## config.mk

```make
export PLATFORM = asap7
export DESIGN_NAME = pipe_stage_reg
export DESIGN_NICKNAME = d
export VERILOG_FILES = /design/src/rtl/pipe_stage_reg.sv
export SDC_FILE = /design/constraint.sdc
export NUM_CORES = 1
export LEC_CHECK = 0
export ABC_CLOCK_PERIOD_IN_PS = 700
export BUFFER_PORTS_ARGS = -buffer_cell BUFx2_ASAP7_75t_R
export CORE_MARGIN = 0.5
export CORE_UTILIZATION = 55
export CORNER = BC
export CTS_CLUSTER_SIZE = 25
export DETAILED_ROUTE_END_ITERATION = 16
export HOLD_SLACK_MARGIN = 10.0
export PLACE_DENSITY = 0.82
export SYNTH_ARGS = -nofsm -noshare
export SYNTH_HDL_FRONTEND = slang
export SYNTH_SLANG_ARGS = --single-unit
```

## constraint.sdc

```tcl
# times in ps, capacitances in fF
create_clock -name clk -period 700 [get_ports clk]
set_input_delay 0 -clock clk [delete_from_list [all_inputs] [get_ports clk]]
set_output_delay 0 -clock clk [all_outputs]
set_load 2 [all_outputs]
```

## src/rtl/pipe_stage_reg.sv

```systemverilog
// Two-entry elastic pipeline register (head + skid) with exception-entry conversion and flush.
// Define PIPE_STAGE_PERF_CNT_EN to build the saturating stall/bubble performance counters.
module pipe_stage_reg #(
  parameter int unsigned       DATA_W   = 32,
  parameter int unsigned       RD_W     = 5,
  parameter logic [DATA_W-1:0] RESET_PC = 32'h8000_0000,
  parameter int unsigned       EXC_RD   = 26,
  parameter logic [DATA_W-1:0] NOWB_PC  = 32'h0000_0004
) (
  input  logic              clk,
  input  logic              reset,
  input  logic              in_valid,
  output logic              in_ready,
  input  logic [DATA_W-1:0] in_pc,
  input  logic [DATA_W-1:0] in_alu,
  input  logic [DATA_W-1:0] in_wdata,
  input  logic [RD_W-1:0]   in_rd,
  input  logic              in_regwrite,
  input  logic              in_memread,
  input  logic              in_memwrite,
  input  logic [1:0]        in_memtoreg,
  input  logic              exc_req,
  input  logic [DATA_W-1:0] exc_pc,
  input  logic              flush,
  output logic              out_valid,
  input  logic              out_ready,
  output logic [DATA_W-1:0] out_pc,
  output logic [DATA_W-1:0] out_alu,
  output logic [DATA_W-1:0] out_wdata,
  output logic [RD_W-1:0]   out_rd,
  output logic              out_regwrite,
  output logic              out_memread,
  output logic              out_memwrite,
  output logic [1:0]        out_memtoreg,
  output logic [15:0]       stall_cnt,
  output logic [15:0]       bubble_cnt
);

  typedef struct packed {
    logic [DATA_W-1:0] pc;
    logic [DATA_W-1:0] alu;
    logic [DATA_W-1:0] wdata;
    logic [RD_W-1:0]   rd;
    logic              regwrite;
    logic              memread;
    logic              memwrite;
    logic [1:0]        memtoreg;
  } entry_t;

  typedef enum logic [1:0] {
    ST_EMPTY = 2'd0,
    ST_ONE   = 2'd1,
    ST_FULL  = 2'd2
  } state_e;

  typedef enum logic [1:0] {
    HEAD_HOLD      = 2'd0,
    HEAD_LOAD_IN   = 2'd1,
    HEAD_LOAD_SKID = 2'd2,
    HEAD_DRAIN     = 2'd3
  } head_op_e;

  localparam entry_t HEAD_RST = {RESET_PC, {(2*DATA_W + RD_W + 5){1'b0}}};
  localparam entry_t SKID_RST = {(3*DATA_W + RD_W + 5){1'b0}};

  // An accepted exception replaces the payload with a trap-return record.
  function automatic entry_t make_entry(input entry_t raw, input logic exc,
                                        input logic [DATA_W-1:0] epc);
    entry_t e;
    if (exc) begin
      e.pc       = epc;
      e.alu      = {DATA_W{1'b0}};
      e.wdata    = {DATA_W{1'b0}};
      e.rd       = RD_W'(EXC_RD);
      e.regwrite = (epc != NOWB_PC);
      e.memread  = 1'b0;
      e.memwrite = 1'b0;
      e.memtoreg = 2'b11;
    end else begin
      e = raw;
    end
    return e;
  endfunction

  function automatic entry_t drop_ctrl(input entry_t e);
    entry_t r;
    r          = e;
    r.regwrite = 1'b0;
    r.memread  = 1'b0;
    r.memwrite = 1'b0;
    return r;
  endfunction

  state_e   state_q, state_d;
  entry_t   head_q, head_d;
  entry_t   skid_q, skid_d;
  entry_t   in_entry_s;
  head_op_e head_op_s;
  logic     skid_load_s;
  logic     in_ready_q, in_ready_d;
  logic     out_valid_q, out_valid_d;
  logic     accept_s, pop_s;

  assign accept_s   = in_valid && in_ready_q;
  assign pop_s      = out_valid_q && out_ready;
  assign in_entry_s = make_entry({in_pc, in_alu, in_wdata, in_rd, in_regwrite,
                                  in_memread, in_memwrite, in_memtoreg},
                                 exc_req, exc_pc);

  // State register plus the registered handshake outputs.
  always_ff @(posedge clk or posedge reset) begin
    if (reset) begin
      state_q     <= ST_EMPTY;
      in_ready_q  <= 1'b1;
      out_valid_q <= 1'b0;
    end else begin
      state_q     <= state_d;
      in_ready_q  <= in_ready_d;
      out_valid_q <= out_valid_d;
    end
  end

  // Next-state logic; flush overrides any handshake in the same cycle.
  always_comb begin
    state_d = state_q;
    if (flush) begin
      state_d = ST_EMPTY;
    end else begin
      case (state_q)
        ST_EMPTY: state_d = accept_s ? ST_ONE : ST_EMPTY;
        ST_ONE: begin
          if (accept_s && !pop_s) begin
            state_d = ST_FULL;
          end else if (pop_s && !accept_s) begin
            state_d = ST_EMPTY;
          end else begin
            state_d = ST_ONE;
          end
        end
        ST_FULL:  state_d = pop_s ? ST_ONE : ST_FULL;
        default:  state_d = ST_EMPTY;
      endcase
    end
    out_valid_d = (state_d != ST_EMPTY);
    in_ready_d  = (state_d != ST_FULL);
  end

  // Output decode: how the head and skid slots move this cycle.
  always_comb begin
    head_op_s   = HEAD_HOLD;
    skid_load_s = 1'b0;
    if (flush) begin
      head_op_s = HEAD_DRAIN;
    end else begin
      case (state_q)
        ST_EMPTY: head_op_s = accept_s ? HEAD_LOAD_IN : HEAD_HOLD;
        ST_ONE: begin
          if (pop_s && accept_s) begin
            head_op_s = HEAD_LOAD_IN;
          end else if (pop_s) begin
            head_op_s = HEAD_DRAIN;
          end else if (accept_s) begin
            skid_load_s = 1'b1;
          end else begin
            head_op_s = HEAD_HOLD;
          end
        end
        ST_FULL:  head_op_s = pop_s ? HEAD_LOAD_SKID : HEAD_HOLD;
        default:  head_op_s = HEAD_DRAIN;
      endcase
    end
  end

  // Slot next values; draining keeps the payload but silences the control bits.
  always_comb begin
    case (head_op_s)
      HEAD_HOLD:      head_d = head_q;
      HEAD_LOAD_IN:   head_d = in_entry_s;
      HEAD_LOAD_SKID: head_d = skid_q;
      HEAD_DRAIN:     head_d = drop_ctrl(head_q);
      default:        head_d = drop_ctrl(head_q);
    endcase
    if (skid_load_s) begin
      skid_d = in_entry_s;
    end else begin
      skid_d = skid_q;
    end
  end

  // Head and skid payload registers.
  always_ff @(posedge clk or posedge reset) begin
    if (reset) begin
      head_q <= HEAD_RST;
      skid_q <= SKID_RST;
    end else begin
      head_q <= head_d;
      skid_q <= skid_d;
    end
  end

  assign in_ready     = in_ready_q;
  assign out_valid    = out_valid_q;
  assign out_pc       = head_q.pc;
  assign out_alu      = head_q.alu;
  assign out_wdata    = head_q.wdata;
  assign out_rd       = head_q.rd;
  assign out_regwrite = head_q.regwrite;
  assign out_memread  = head_q.memread;
  assign out_memwrite = head_q.memwrite;
  assign out_memtoreg = head_q.memtoreg;

`ifdef PIPE_STAGE_PERF_CNT_EN
  logic [15:0] stall_q, stall_d;
  logic [15:0] bubble_q, bubble_d;

  // Saturating counter increments; only reset clears them.
  always_comb begin
    if (out_valid_q && !out_ready && (stall_q != 16'hFFFF)) begin
      stall_d = stall_q + 16'd1;
    end else begin
      stall_d = stall_q;
    end
    if (!out_valid_q && (bubble_q != 16'hFFFF)) begin
      bubble_d = bubble_q + 16'd1;
    end else begin
      bubble_d = bubble_q;
    end
  end

  // Performance counter registers.
  always_ff @(posedge clk or posedge reset) begin
    if (reset) begin
      stall_q  <= 16'h0000;
      bubble_q <= 16'h0000;
    end else begin
      stall_q  <= stall_d;
      bubble_q <= bubble_d;
    end
  end

  assign stall_cnt  = stall_q;
  assign bubble_cnt = bubble_q;
`else
  assign stall_cnt  = 16'h0000;
  assign bubble_cnt = 16'h0000;
`endif

endmodule
```

==> out/results.ini, run 1 <==
[die]
std_cell_rows = 61
dieHeight_um = 17.6
io_pins = 284
core_area_um2 = 272
dieArea_um2 = 310
dieWidth_um = 17.6
start_util = 0.557

[status]
violations = negative hold slack, max-slew violations
outcome = complete, but fails checks

[place]
port_buffers = 251
dp_slack_ps = 330
hpwl_mm = 2.16
placed_cell_area_um2 = 176
dp_cells = 1564
routabilityCongestion = 0.552

[synthesis]
yosys_warnings = 1
postSynthCellCount = 1051
ys_ff_latch = 216
ys_seq_area_frac = 0.540
synth_cell_types = 29
syn_area_um2 = 152
synth_area_per_cell_um2 = 0.144

[clocking]
clockBufferDepth = 3
cts.sinks = 216
clk_pin_slew_ps = 13
cts_buffers = 24
clk_latency_ps = 73
ctsHtreeMaxLevel = 1
clockRootBuffer = BUFx4
cts_tree = built
cts_resized = 0

[route]
vias_per_cell = 7.04
drc = 0
wl_mm = 5.27
vias = 16300
ant_nets = 0
drtPass1Iterations = 4
drt_iter0_markers = 575
wl_per_cell_um = 2.28

[cells_and_area]
fillers = 850
final_area_um2 = 233
area_delta_synth_final_pct = 53.5
antenna-diode-count = 0
instances_no_fill = 2308
drive_gt1_frac = 0.506
nNetsFinal = 2319

[worst_setup_path]
worstSetupStartpointType = register
reg2reg_from = out_valid
ff2ff_setup_slack_ps = 303
worstSetupEndpointType = register
cp.arrival_ps = 460
path_max_fanout = 103
critPathRequiredTime_ps = 763
worst-setup-path-type = register to register
cp-startpoint = out_valid

[global_routing]
grt_pass1_vias = 12600
grt_pass1_wl_mm = 6.07
grt_max_degree = 140
grt_use_total = 0.151
grt_overflow = 0

[sta]
slew_viol_final = 31
worstMarginPinSlew_ps = 328
period_needed_ps = 397
whs_ps = -18.9
setup_slack_ps = 303
hold_viol_final = 46
relSlewSlack = -0.0247
rsz0062_at_grt = no
period_share = 0.568
fmax_mhz = 2520
setup-tns-final_ps = 0
fin_skew_ps = 5.78
setup_viol = 0

[pwr]
ir_worst_vdd_uv = 4400
seqPwrFrac = 0.404
p_sw_mw = 0.541
p_per_area_nw_per_um2 = 7140
power_mw = 1.66
p_leak_nw = 112
clockPowerShare = 0.212
swShare = 0.325
p_int_mw = 1.12
combPwrFrac = 0.385

[job]
maxCapViolCount = 0

[worst_hold_path]
min-delay-start = in_wdata[3]
hp-class = input pin to register

## cell usage in the layout, fill, tap and decap left out
cell / count
BUFx6f: 2
BUFx12: 1
AND2x2: 39
OA22x2: 1
AO221x1: 38
OR5x1: 2
DFFASRHQNx1: 216
OR3x1: 10
INVx2: 3
INVx1: 186
NOR2x1: 32
AND4x1: 1
NOR3x2: 1
OA31x2: 1
OR3x2: 1
INVx3: 2
OA211x2: 5
AO222x2: 2
TIELOx1: 32
BUFx4: 3
BUFx3: 5
OR4x2: 1
AO32x1: 66
BUFx8: 23
AO21x1: 169
OR4x1: 8
NOR2x2: 1
OA21x2: 46
BUFx2: 968
TIEHIx1: 216
AOI21x1: 1
AND4x2: 1
NAND2x1: 37
AND3x1: 66
## critical path: stages (launching register included)
cell         delay [ps]
DFFASRHQNx1          57
INVx2                16
AND2x2               21
AND4x1               23
BUFx3                48
NOR2x2              120
AO21x1               45
## what timing repair did
item | CTS | global route
endpoints found under the hold margin | 276 | 242
setup buffers | 0 | 0
hold buffers | 321 | 386
## path summary, 6_finish.rpt
path	cells after the start	end
min in group asynchronous	7	skid_q[103]
min	5	out_wdata[3]
max	6	out_alu[24]
max reg2reg	6	out_alu[24]
min reg2reg	2	out_wdata[18]
max in group asynchronous	7	out_pc[31]
## Yosys cell counts, drive strengths merged
| cell | instances | area, um2 |
|---|---|---|
| OA21 | 46 | 4.69 |
| TIEHI | 1 | 0.0437 |
| AND2 | 39 | 3.41 |
| OA22 | 1 | 0.146 |
| OR5 | 2 | 0.233 |
| TIELO | 1 | 0.0437 |
| NOR3 | 1 | 0.292 |
| AO221 | 38 | 5.54 |
| AO222 | 2 | 0.350 |
| DFFASRHQN | 216 | 81.9 |
| OA211 | 5 | 0.583 |
| AO21 | 169 | 14.8 |
| BUF | 113 | 9.20 |
| AO32 | 66 | 7.70 |
| OA31 | 1 | 0.219 |
| OR4 | 9 | 0.919 |
| NOR2 | 33 | 2.89 |
| AOI21 | 1 | 0.117 |
| AND4 | 2 | 0.204 |
| OR3 | 11 | 0.977 |
| AND3 | 66 | 5.77 |
| INV | 191 | 8.40 |
| NAND2 | 37 | 3.24 |
## stage by stage
stage	utilization	hold slack, ps
6_report	0.855	-18.9
5_1_grt	0.855	-21.1
4_1_cts	0.752	-44.4
3_5_place_dp	0.646	24.6
3_3_place_gp	0.646	23.9
2_1_floorplan	-	6.24
## per-layer routing
| layer | vias up | wire length, um | share of wire | track usage |
|---|---|---|---|---|
| M7 | - | 5 | 0.00095 | 0 |
| M6 | 4 | 0 | 0 | 0 |
| M2 | 8140 | 1250 | 0.24 | 0.333 |
| M4 | 383 | 829 | 0.16 | 0.0358 |
| M1 | 5511 | - | - | - |
| M3 | 2212 | 2830 | 0.54 | 0.324 |
| M5 | 4 | 352 | 0.067 | 0.0482 |
## area by class of cell
type	instances	area, um2	area share
tie	248	10.8	0.0466
multi-input combinational	529	52.2	0.224
inverter	191	8.46	0.0363
tap	122	3.56	0.0153
timing repair buffer	965	70.6	0.303
sequential	216	81.9	0.352
clock buffer	37	5.29	0.0227
## sequential cells by signal (all words and copies together) (netlist names)
register      flops
in_ready          1
out_alu          32
out_memread       1
out_memtoreg      2
out_memwrite      1
out_pc           32
out_rd            5
out_regwrite      1
out_valid         1
out_wdata        32
skid_q          106
state_q           2
## cell families after synthesis
group / Yosys count / synth area share
simple gates: 200 / 0.118
flops: 216 / 0.540
other cells: 2 / 0.000577
buf+inv: 304 / 0.116
compound gates: 329 / 0.225
## power groups by stage
| stage | logic [mW] | clock network, mW | registers, mW |
|---|---|---|---|
| 4_1_cts | 0.515 | 0.344 | 0.660 |
| 6_report | 0.639 | 0.352 | 0.671 |
| 3_3_place_gp | 0.436 | 0 | 0.665 |
| 5_1_grt | 0.655 | 0.361 | 0.674 |
| 3_5_place_dp | 0.441 | 0 | 0.667 |
| 2_1_floorplan | 0.337 | 0 | 0.666 |
Note: power is estimated with default switching activity, not from simulation.
==> inputs of run 2 (changes only) <==
Settings changed: ABC_CLOCK_PERIOD_IN_PS 700 to 360, CORE_UTILIZATION 55 to 50, PLACE_DENSITY 0.82 to 0.79.
Clock period 700 ps to 360 ps, I/O delays scaled along.
==> out/results.ini, run 2 (synthesized netlist as in run 1, its figures left out) <==
[die]
dieArea_um2 = 339  ; +9.4%
start_util = 0.506  ; -0.0509
dieWidth_um = 18.4  ; +4.6%
io_pins = 284  ; unchanged
dieHeight_um = 18.4  ; +4.6%
std_cell_rows = 64  ; +4.9%
core_area_um2 = 300  ; +10%

[status]
outcome = complete, but fails checks
violations = negative hold slack

[clocking]
clk_latency_ps = 73  ; about the same
ctsHtreeMaxLevel = 1  ; unchanged
clockBufferDepth = 3  ; unchanged
cts.sinks = 216  ; unchanged
cts_resized = 0  ; unchanged
clk_pin_slew_ps = 13  ; about the same
cts_buffers = 25  ; +4.2%
cts_setup_buffers = 0  ; unchanged
clockRootBuffer = BUFx4
cts_tree = built
cts_hold_buf = 327  ; +1.9%

[pwr]
ir_worst_vdd_uv = 4570  ; +4.1%
power_mw = 3.33  ; +100%
p_per_area_nw_per_um2 = 14100  ; +97%
p_leak_nw = 116  ; +3.2%

[sta]
hold_viol_final = 37  ; -20%
fin_skew_ps = 6.68  ; +0.900 ps
period_share = 0.845  ; +0.277
slew_viol_final = 0  ; -100%
relSlewSlack = 0.0690  ; +0.0937
setup_viol = 0  ; unchanged
rsz0062_at_grt = no
setup-tns-final_ps = 0  ; unchanged
worstMarginPinSlew_ps = 298  ; -30.0 ps
whs_ps = -18.1  ; +0.797 ps
fmax_mhz = 3290  ; +31%
period_needed_ps = 304  ; -93.3 ps

[worst_setup_path]
cp.arrival_ps = 368  ; -92 ps
worstSetupEndpointType = register
critPathRequiredTime_ps = 424  ; -338 ps
slowest_stage = OR4x2
slowest_delay_ps = 65  ; -55 ps
crit_chain = INVx2, OR3x2, OR4x2, BUFx6f, OR3x1, BUFx2, OA21x2, BUFx2
worst-setup-path-type = register to register
worstSetupStartpointType = register
cpMostUsedCell = BUFx2
cp-startpoint = state_q[1]
path_max_fanout = 37  ; -64%
reg2reg_from = state_q[1]

[route]
vias = 16500  ; +1.2%
drt_iter0_markers = 540  ; -6.1%
wl_per_cell_um = 2.25  ; -1.6%
drc = 0  ; unchanged
wl_mm = 5.27  ; about the same
vias_per_cell = 7.02  ; -0.35%
ant_nets = 0  ; unchanged
drtPass1Iterations = 5  ; +1

[cells_and_area]
largest_reg_flops = 106  ; unchanged
fillers = 1000  ; +18%
final_common_cell = BUFx2
regMostFlops = skid_q
layout_common_cells = 980 x BUFx2, 216 x DFFASRHQNx1, 216 x TIEHIx1
drive_gt1_frac = 0.513  ; +0.00691
instances_no_fill = 2345  ; +1.6%
nNetsFinal = 2344  ; +1.1%
area_delta_synth_final_pct = 56.1
final_area_um2 = 237  ; +1.7%
antenna-diode-count = 0  ; unchanged

[global_routing]
grt_pass1_wl_mm = 6.29  ; +3.6%
grt_max_degree = 133  ; -5.0%
grt_use_total = 0.141  ; -0.0102
grt_pass1_vias = 12800  ; +1.3%
grt_overflow = 0  ; unchanged

[place]
port_buffers = 251  ; unchanged
hpwl_mm = 2.30  ; +6.3%
routabilityCongestion = 0.588  ; +6.5%
placed_cell_area_um2 = 177  ; +0.89%
dp_cells = 1581  ; +1.1%

[job]
maxCapViolCount = 0  ; unchanged

[worst_hold_path]
min-delay-start = in_alu[27]
hp-class = input pin to register

[run 2: cell types whose count changed in the layout (fill, tap and decap cells not counted)]
cell	previous run	this run
BUFx3	5	9
INVx5	0	1
INVx3	2	1
BUFx12	1	3
BUFx8	23	28
INVx4	0	1
BUFx6f	2	9
BUFx2	968	980
[run 2: layout make-up]
type                            instances  area (um2)  share of cell area
Tap cell                              128        3.73              0.0158
Clock inverter                          1       0.102            0.000431
Timing Repair Buffer                  989        72.9               0.308
Tie cell                              248        10.8              0.0458
Multi-Input combinational cell        529        52.2               0.220
Inverter                              191        8.47              0.0358
Clock buffer                           43        6.56              0.0277
Sequential cell                       216        81.9               0.346
[run 2: path summary, 6_finish.rpt]
| check | slack (ps) | cells after the start | endpoint |
|---|---|---|---|
| min in group asynchronous | 13 | 7 | out_pc[26] |
| worst max-delay path | 56 | 8 | skid_q[1] |
| worst min-delay path | -18 | 5 | out_alu[27] |
| worst max register to register | 56 | 8 | skid_q[1] |
| max in group asynchronous | 251 | 8 | skid_q[39] |
| worst min register to register | 48 | 2 | out_wdata[2] |
[run 2: report_power, final]
part | internal (mW) | total, mW | leakage [nW] | switching [mW]
clock | 0.459 | 0.794 | 5.65 | 0.335
sequential | 1.16 | 1.30 | 24.1 | 0.145
combinational | 0.662 | 1.24 | 86.3 | 0.578
[run 2: worst max-delay path, delay by kind of cell, from the launching register on]
kind | cells | cell delay (ps)
buf+inv | 4 | 78
compound gates | 1 | 12
simple gates | 3 | 127
flops | 1 | 54
[run 2: through the flow]
| step | util | setup WS [ps] |
|---|---|---|
| after global placement | 0.593 | 104 |
| after global routing | 0.790 | 58.9 |
| final | 0.790 | 55.9 |
| after detailed placement | 0.593 | 102 |
| after CTS | 0.694 | 74.0 |
| after floorplan | - | 76.5 |
[run 2: routing by layer]
metal  vias to the layer above  share of wire  GRT usage  routed length, um
M1                        5568              -          -                  -
M2                        8277           0.24      0.322               1270
M3                        2226           0.53      0.292               2800
M4                         379           0.17     0.0370                885
M5                           7          0.058     0.0397                307
M6                           0        0.00038          0                  2
M7                           -              0          0                  0
==> inputs of run 3 (changes only) <==
Settings changed: ABC_CLOCK_PERIOD_IN_PS 360 to 310, CORE_UTILIZATION 50 to 55, PLACE_DENSITY 0.79 to 0.82.
Clock period 360 ps to 310 ps, I/O delays scaled along.
==> out/results.ini, run 3 (synthesized netlist as in run 1, its figures left out) <==
[status]
outcome = complete, but fails checks
violations = negative hold slack

[route]
vias = 16700  ; +1.6%
wl_mm = 5.59  ; +6.1%
dr_wl_m4_um = 961  ; +8.6%
drt_iter0_markers = 535  ; -0.93%
drtPass1Iterations = 4  ; -1
wl_per_cell_um = 2.39  ; +6.3%
ant_nets = 0  ; unchanged
wirelength_m2_mm = 1.28  ; +1.2%
dr_wl_m3_mm = 2.96  ; +5.6%
vias_per_cell = 7.15  ; +1.9%
drc = 0  ; unchanged

[die]
core_area_um2 = 272  ; -9.1%
std_cell_rows = 61  ; -4.7%
dieHeight_um = 17.6  ; -4.4%
io_pins = 284  ; unchanged
start_util = 0.557  ; +0.0509
dieArea_um2 = 310  ; -8.6%
dieWidth_um = 17.6  ; -4.4%

[sta]
relSlewSlack = 0.230  ; +0.161
setup-tns-final_ps = 0  ; unchanged
period_needed_ps = 287  ; -17.0 ps
setup_slack_ps = 22.9  ; -33.0 ps
fmax_mhz = 3480  ; +5.9%
hold_viol_final = 49  ; +32%
fin_skew_ps = 5.93  ; -0.749 ps
setup_viol = 0  ; unchanged
slew_viol_final = 0  ; unchanged
rsz0062_at_grt = no
period_share = 0.926  ; +0.0813
worstMarginPinSlew_ps = 246  ; -51.5 ps
whs_ps = -19.2  ; -1.11 ps

[pwr]
p_int_mw = 2.65  ; +17%
ir_worst_vdd_uv = 10900  ; +140%
p_sw_mw = 1.26  ; +19%
p_per_area_nw_per_um2 = 16500  ; +17%
p_leak_nw = 116  ; +0.19%
swShare = 0.322  ; +0.00519
clockPowerShare = 0.239  ; about the same
combPwrFrac = 0.374  ; +0.002
seqPwrFrac = 0.387  ; -0.003

[worst_hold_path]
hold_depth = 5  ; unchanged
min-delay-start = in_rd[0]
hp-class = input pin to register
holdPathEnd = out_rd[0]

[cells_and_area]
regMostFlops = skid_q
drive_gt1_frac = 0.513  ; unchanged
utilization = 0.869  ; +0.0791
area_delta_synth_final_pct = 56.0  ; about the same
largest_reg_flops = 106  ; unchanged
layout_common_cells = 975 x BUFx2, 216 x DFFASRHQNx1, 216 x TIEHIx1
antenna-diode-count = 0  ; unchanged
final_common_cell = BUFx2
nNetsFinal = 2344  ; unchanged

[clocking]
cts.sinks = 216  ; unchanged
clockBufferDepth = 3  ; unchanged
clockRootBuffer = BUFx4
cts_resized = 0  ; unchanged
ctsHtreeMaxLevel = 1  ; unchanged
cts_buffers = 25  ; unchanged
clk_latency_ps = 74  ; about the same
cts_tree = built
clk_pin_slew_ps = 14  ; about the same

[worst_setup_path]
critPathRequiredTime_ps = 368  ; -56 ps
cp.arrival_ps = 345  ; -23 ps
path_delay_family = buffers and inverters
reg2regPathDepth = 8  ; unchanged
reg2reg_to = skid_q[50]
worstSetupEndpointType = register
crit_chain = INVx2, OA21x2, AND4x2, BUFx3, AND3x1, BUFx2, AO21x1, BUFx2
cp_num_buf_inv = 4  ; unchanged
worst-setup-path-type = register to register
path_max_fanout = 50  ; +35%
reg2reg_from = state_q[0]
cpMostUsedCell = BUFx2
slowest_stage = DFFASRHQNx1
slowest_delay_ps = 66  ; about the same
ff2ff_setup_slack_ps = 23  ; -33 ps
worstSetupStartpointType = register

[place]
dp_slack_ps = 64.8  ; -37.6 ps
routabilityCongestion = 0.556  ; -5.3%
port_buffers = 251  ; unchanged
hpwl_mm = 2.29  ; -0.38%

[global_routing]
grt_max_degree = 80  ; -40%
grt_use_total = 0.156  ; +0.0152
grt_pass1_wl_mm = 6.27  ; -0.27%
grt_pass1_vias = 12600  ; -1.8%
grt_overflow = 0  ; unchanged

[job]
maxCapViolCount = 0  ; unchanged

## run 3: cell count changes in the layout (fill, tap and decap cells not counted), sizes merged
cell / before / now
INV: 192 / 194
BUF: 1032 / 1030
## run 3: metal layers
layer / GRT usage / share of wire / up-vias
M7: 0 / 0 / -
M6: 0 / 0 / 0
M5: 0.0334 / 0.068 / 0
M4: 0.0389 / 0.17 / 405
M3: 0.339 / 0.53 / 2404
M2: 0.353 / 0.23 / 8343
M1: - / - / 5568
## run 3: how the worst max path moves through the flow
stage | startpoint | endpoint | cells past startpoint
4_1_cts | state_q[0] | skid_q[54] | 8
3_5_place_dp | state_q[1] | skid_q[6] | 6
3_3_place_gp | state_q[1] | skid_q[6] | 6
5_1_grt | state_q[0] | skid_q[50] | 8
6_report | state_q[0] | skid_q[50] | 8
2_1_floorplan | reset | in_ready | 1
## run 3: power groups by stage
stage	registers (mW)	logic, mW	clock network, mW
floorplan	1.50	0.761	0
global placement	1.50	0.986	0
detailed placement	1.51	0.999	0
CTS	1.49	1.18	0.910
global route	1.52	1.50	0.955
finish	1.51	1.46	0.935
## run 3: per-stage QoR
stage	cell area [um2]	std cells	power, mW
2_1_floorplan	162	1297	2.26
5_1_grt	237	2339	3.98
3_3_place_gp	177	1577	2.49
6_report	237	2339	3.91
3_5_place_dp	177	1577	2.51
4_1_cts	208	1948	3.58
## run 3: worst register-to-register path, stage delays in order (launching register included)
cell	delay (ps)
DFFASRHQNx1	66
INVx2	21
OA21x2	24
AND4x2	28
BUFx3	44
AND3x1	49
BUFx2	16
AO21x1	11
BUFx2	13
## run 3: timing repair
item | CTS | global route
hold buffers | 327 | 391
hold endpoints to repair | 345 | 259
setup buffers | 0 | 0
## run 3: area by class of cell
type / instances / area, um2
repair buffers: 989 / 72.9
multi-input cells: 529 / 52.2
well taps: 122 / 3.56
clock inverters: 3 / 0.248
fillers: 801 / 35.6
inverters: 191 / 8.47
clock buffers: 41 / 6.46
tie cells: 248 / 10.8
flip-flops and latches: 216 / 81.9
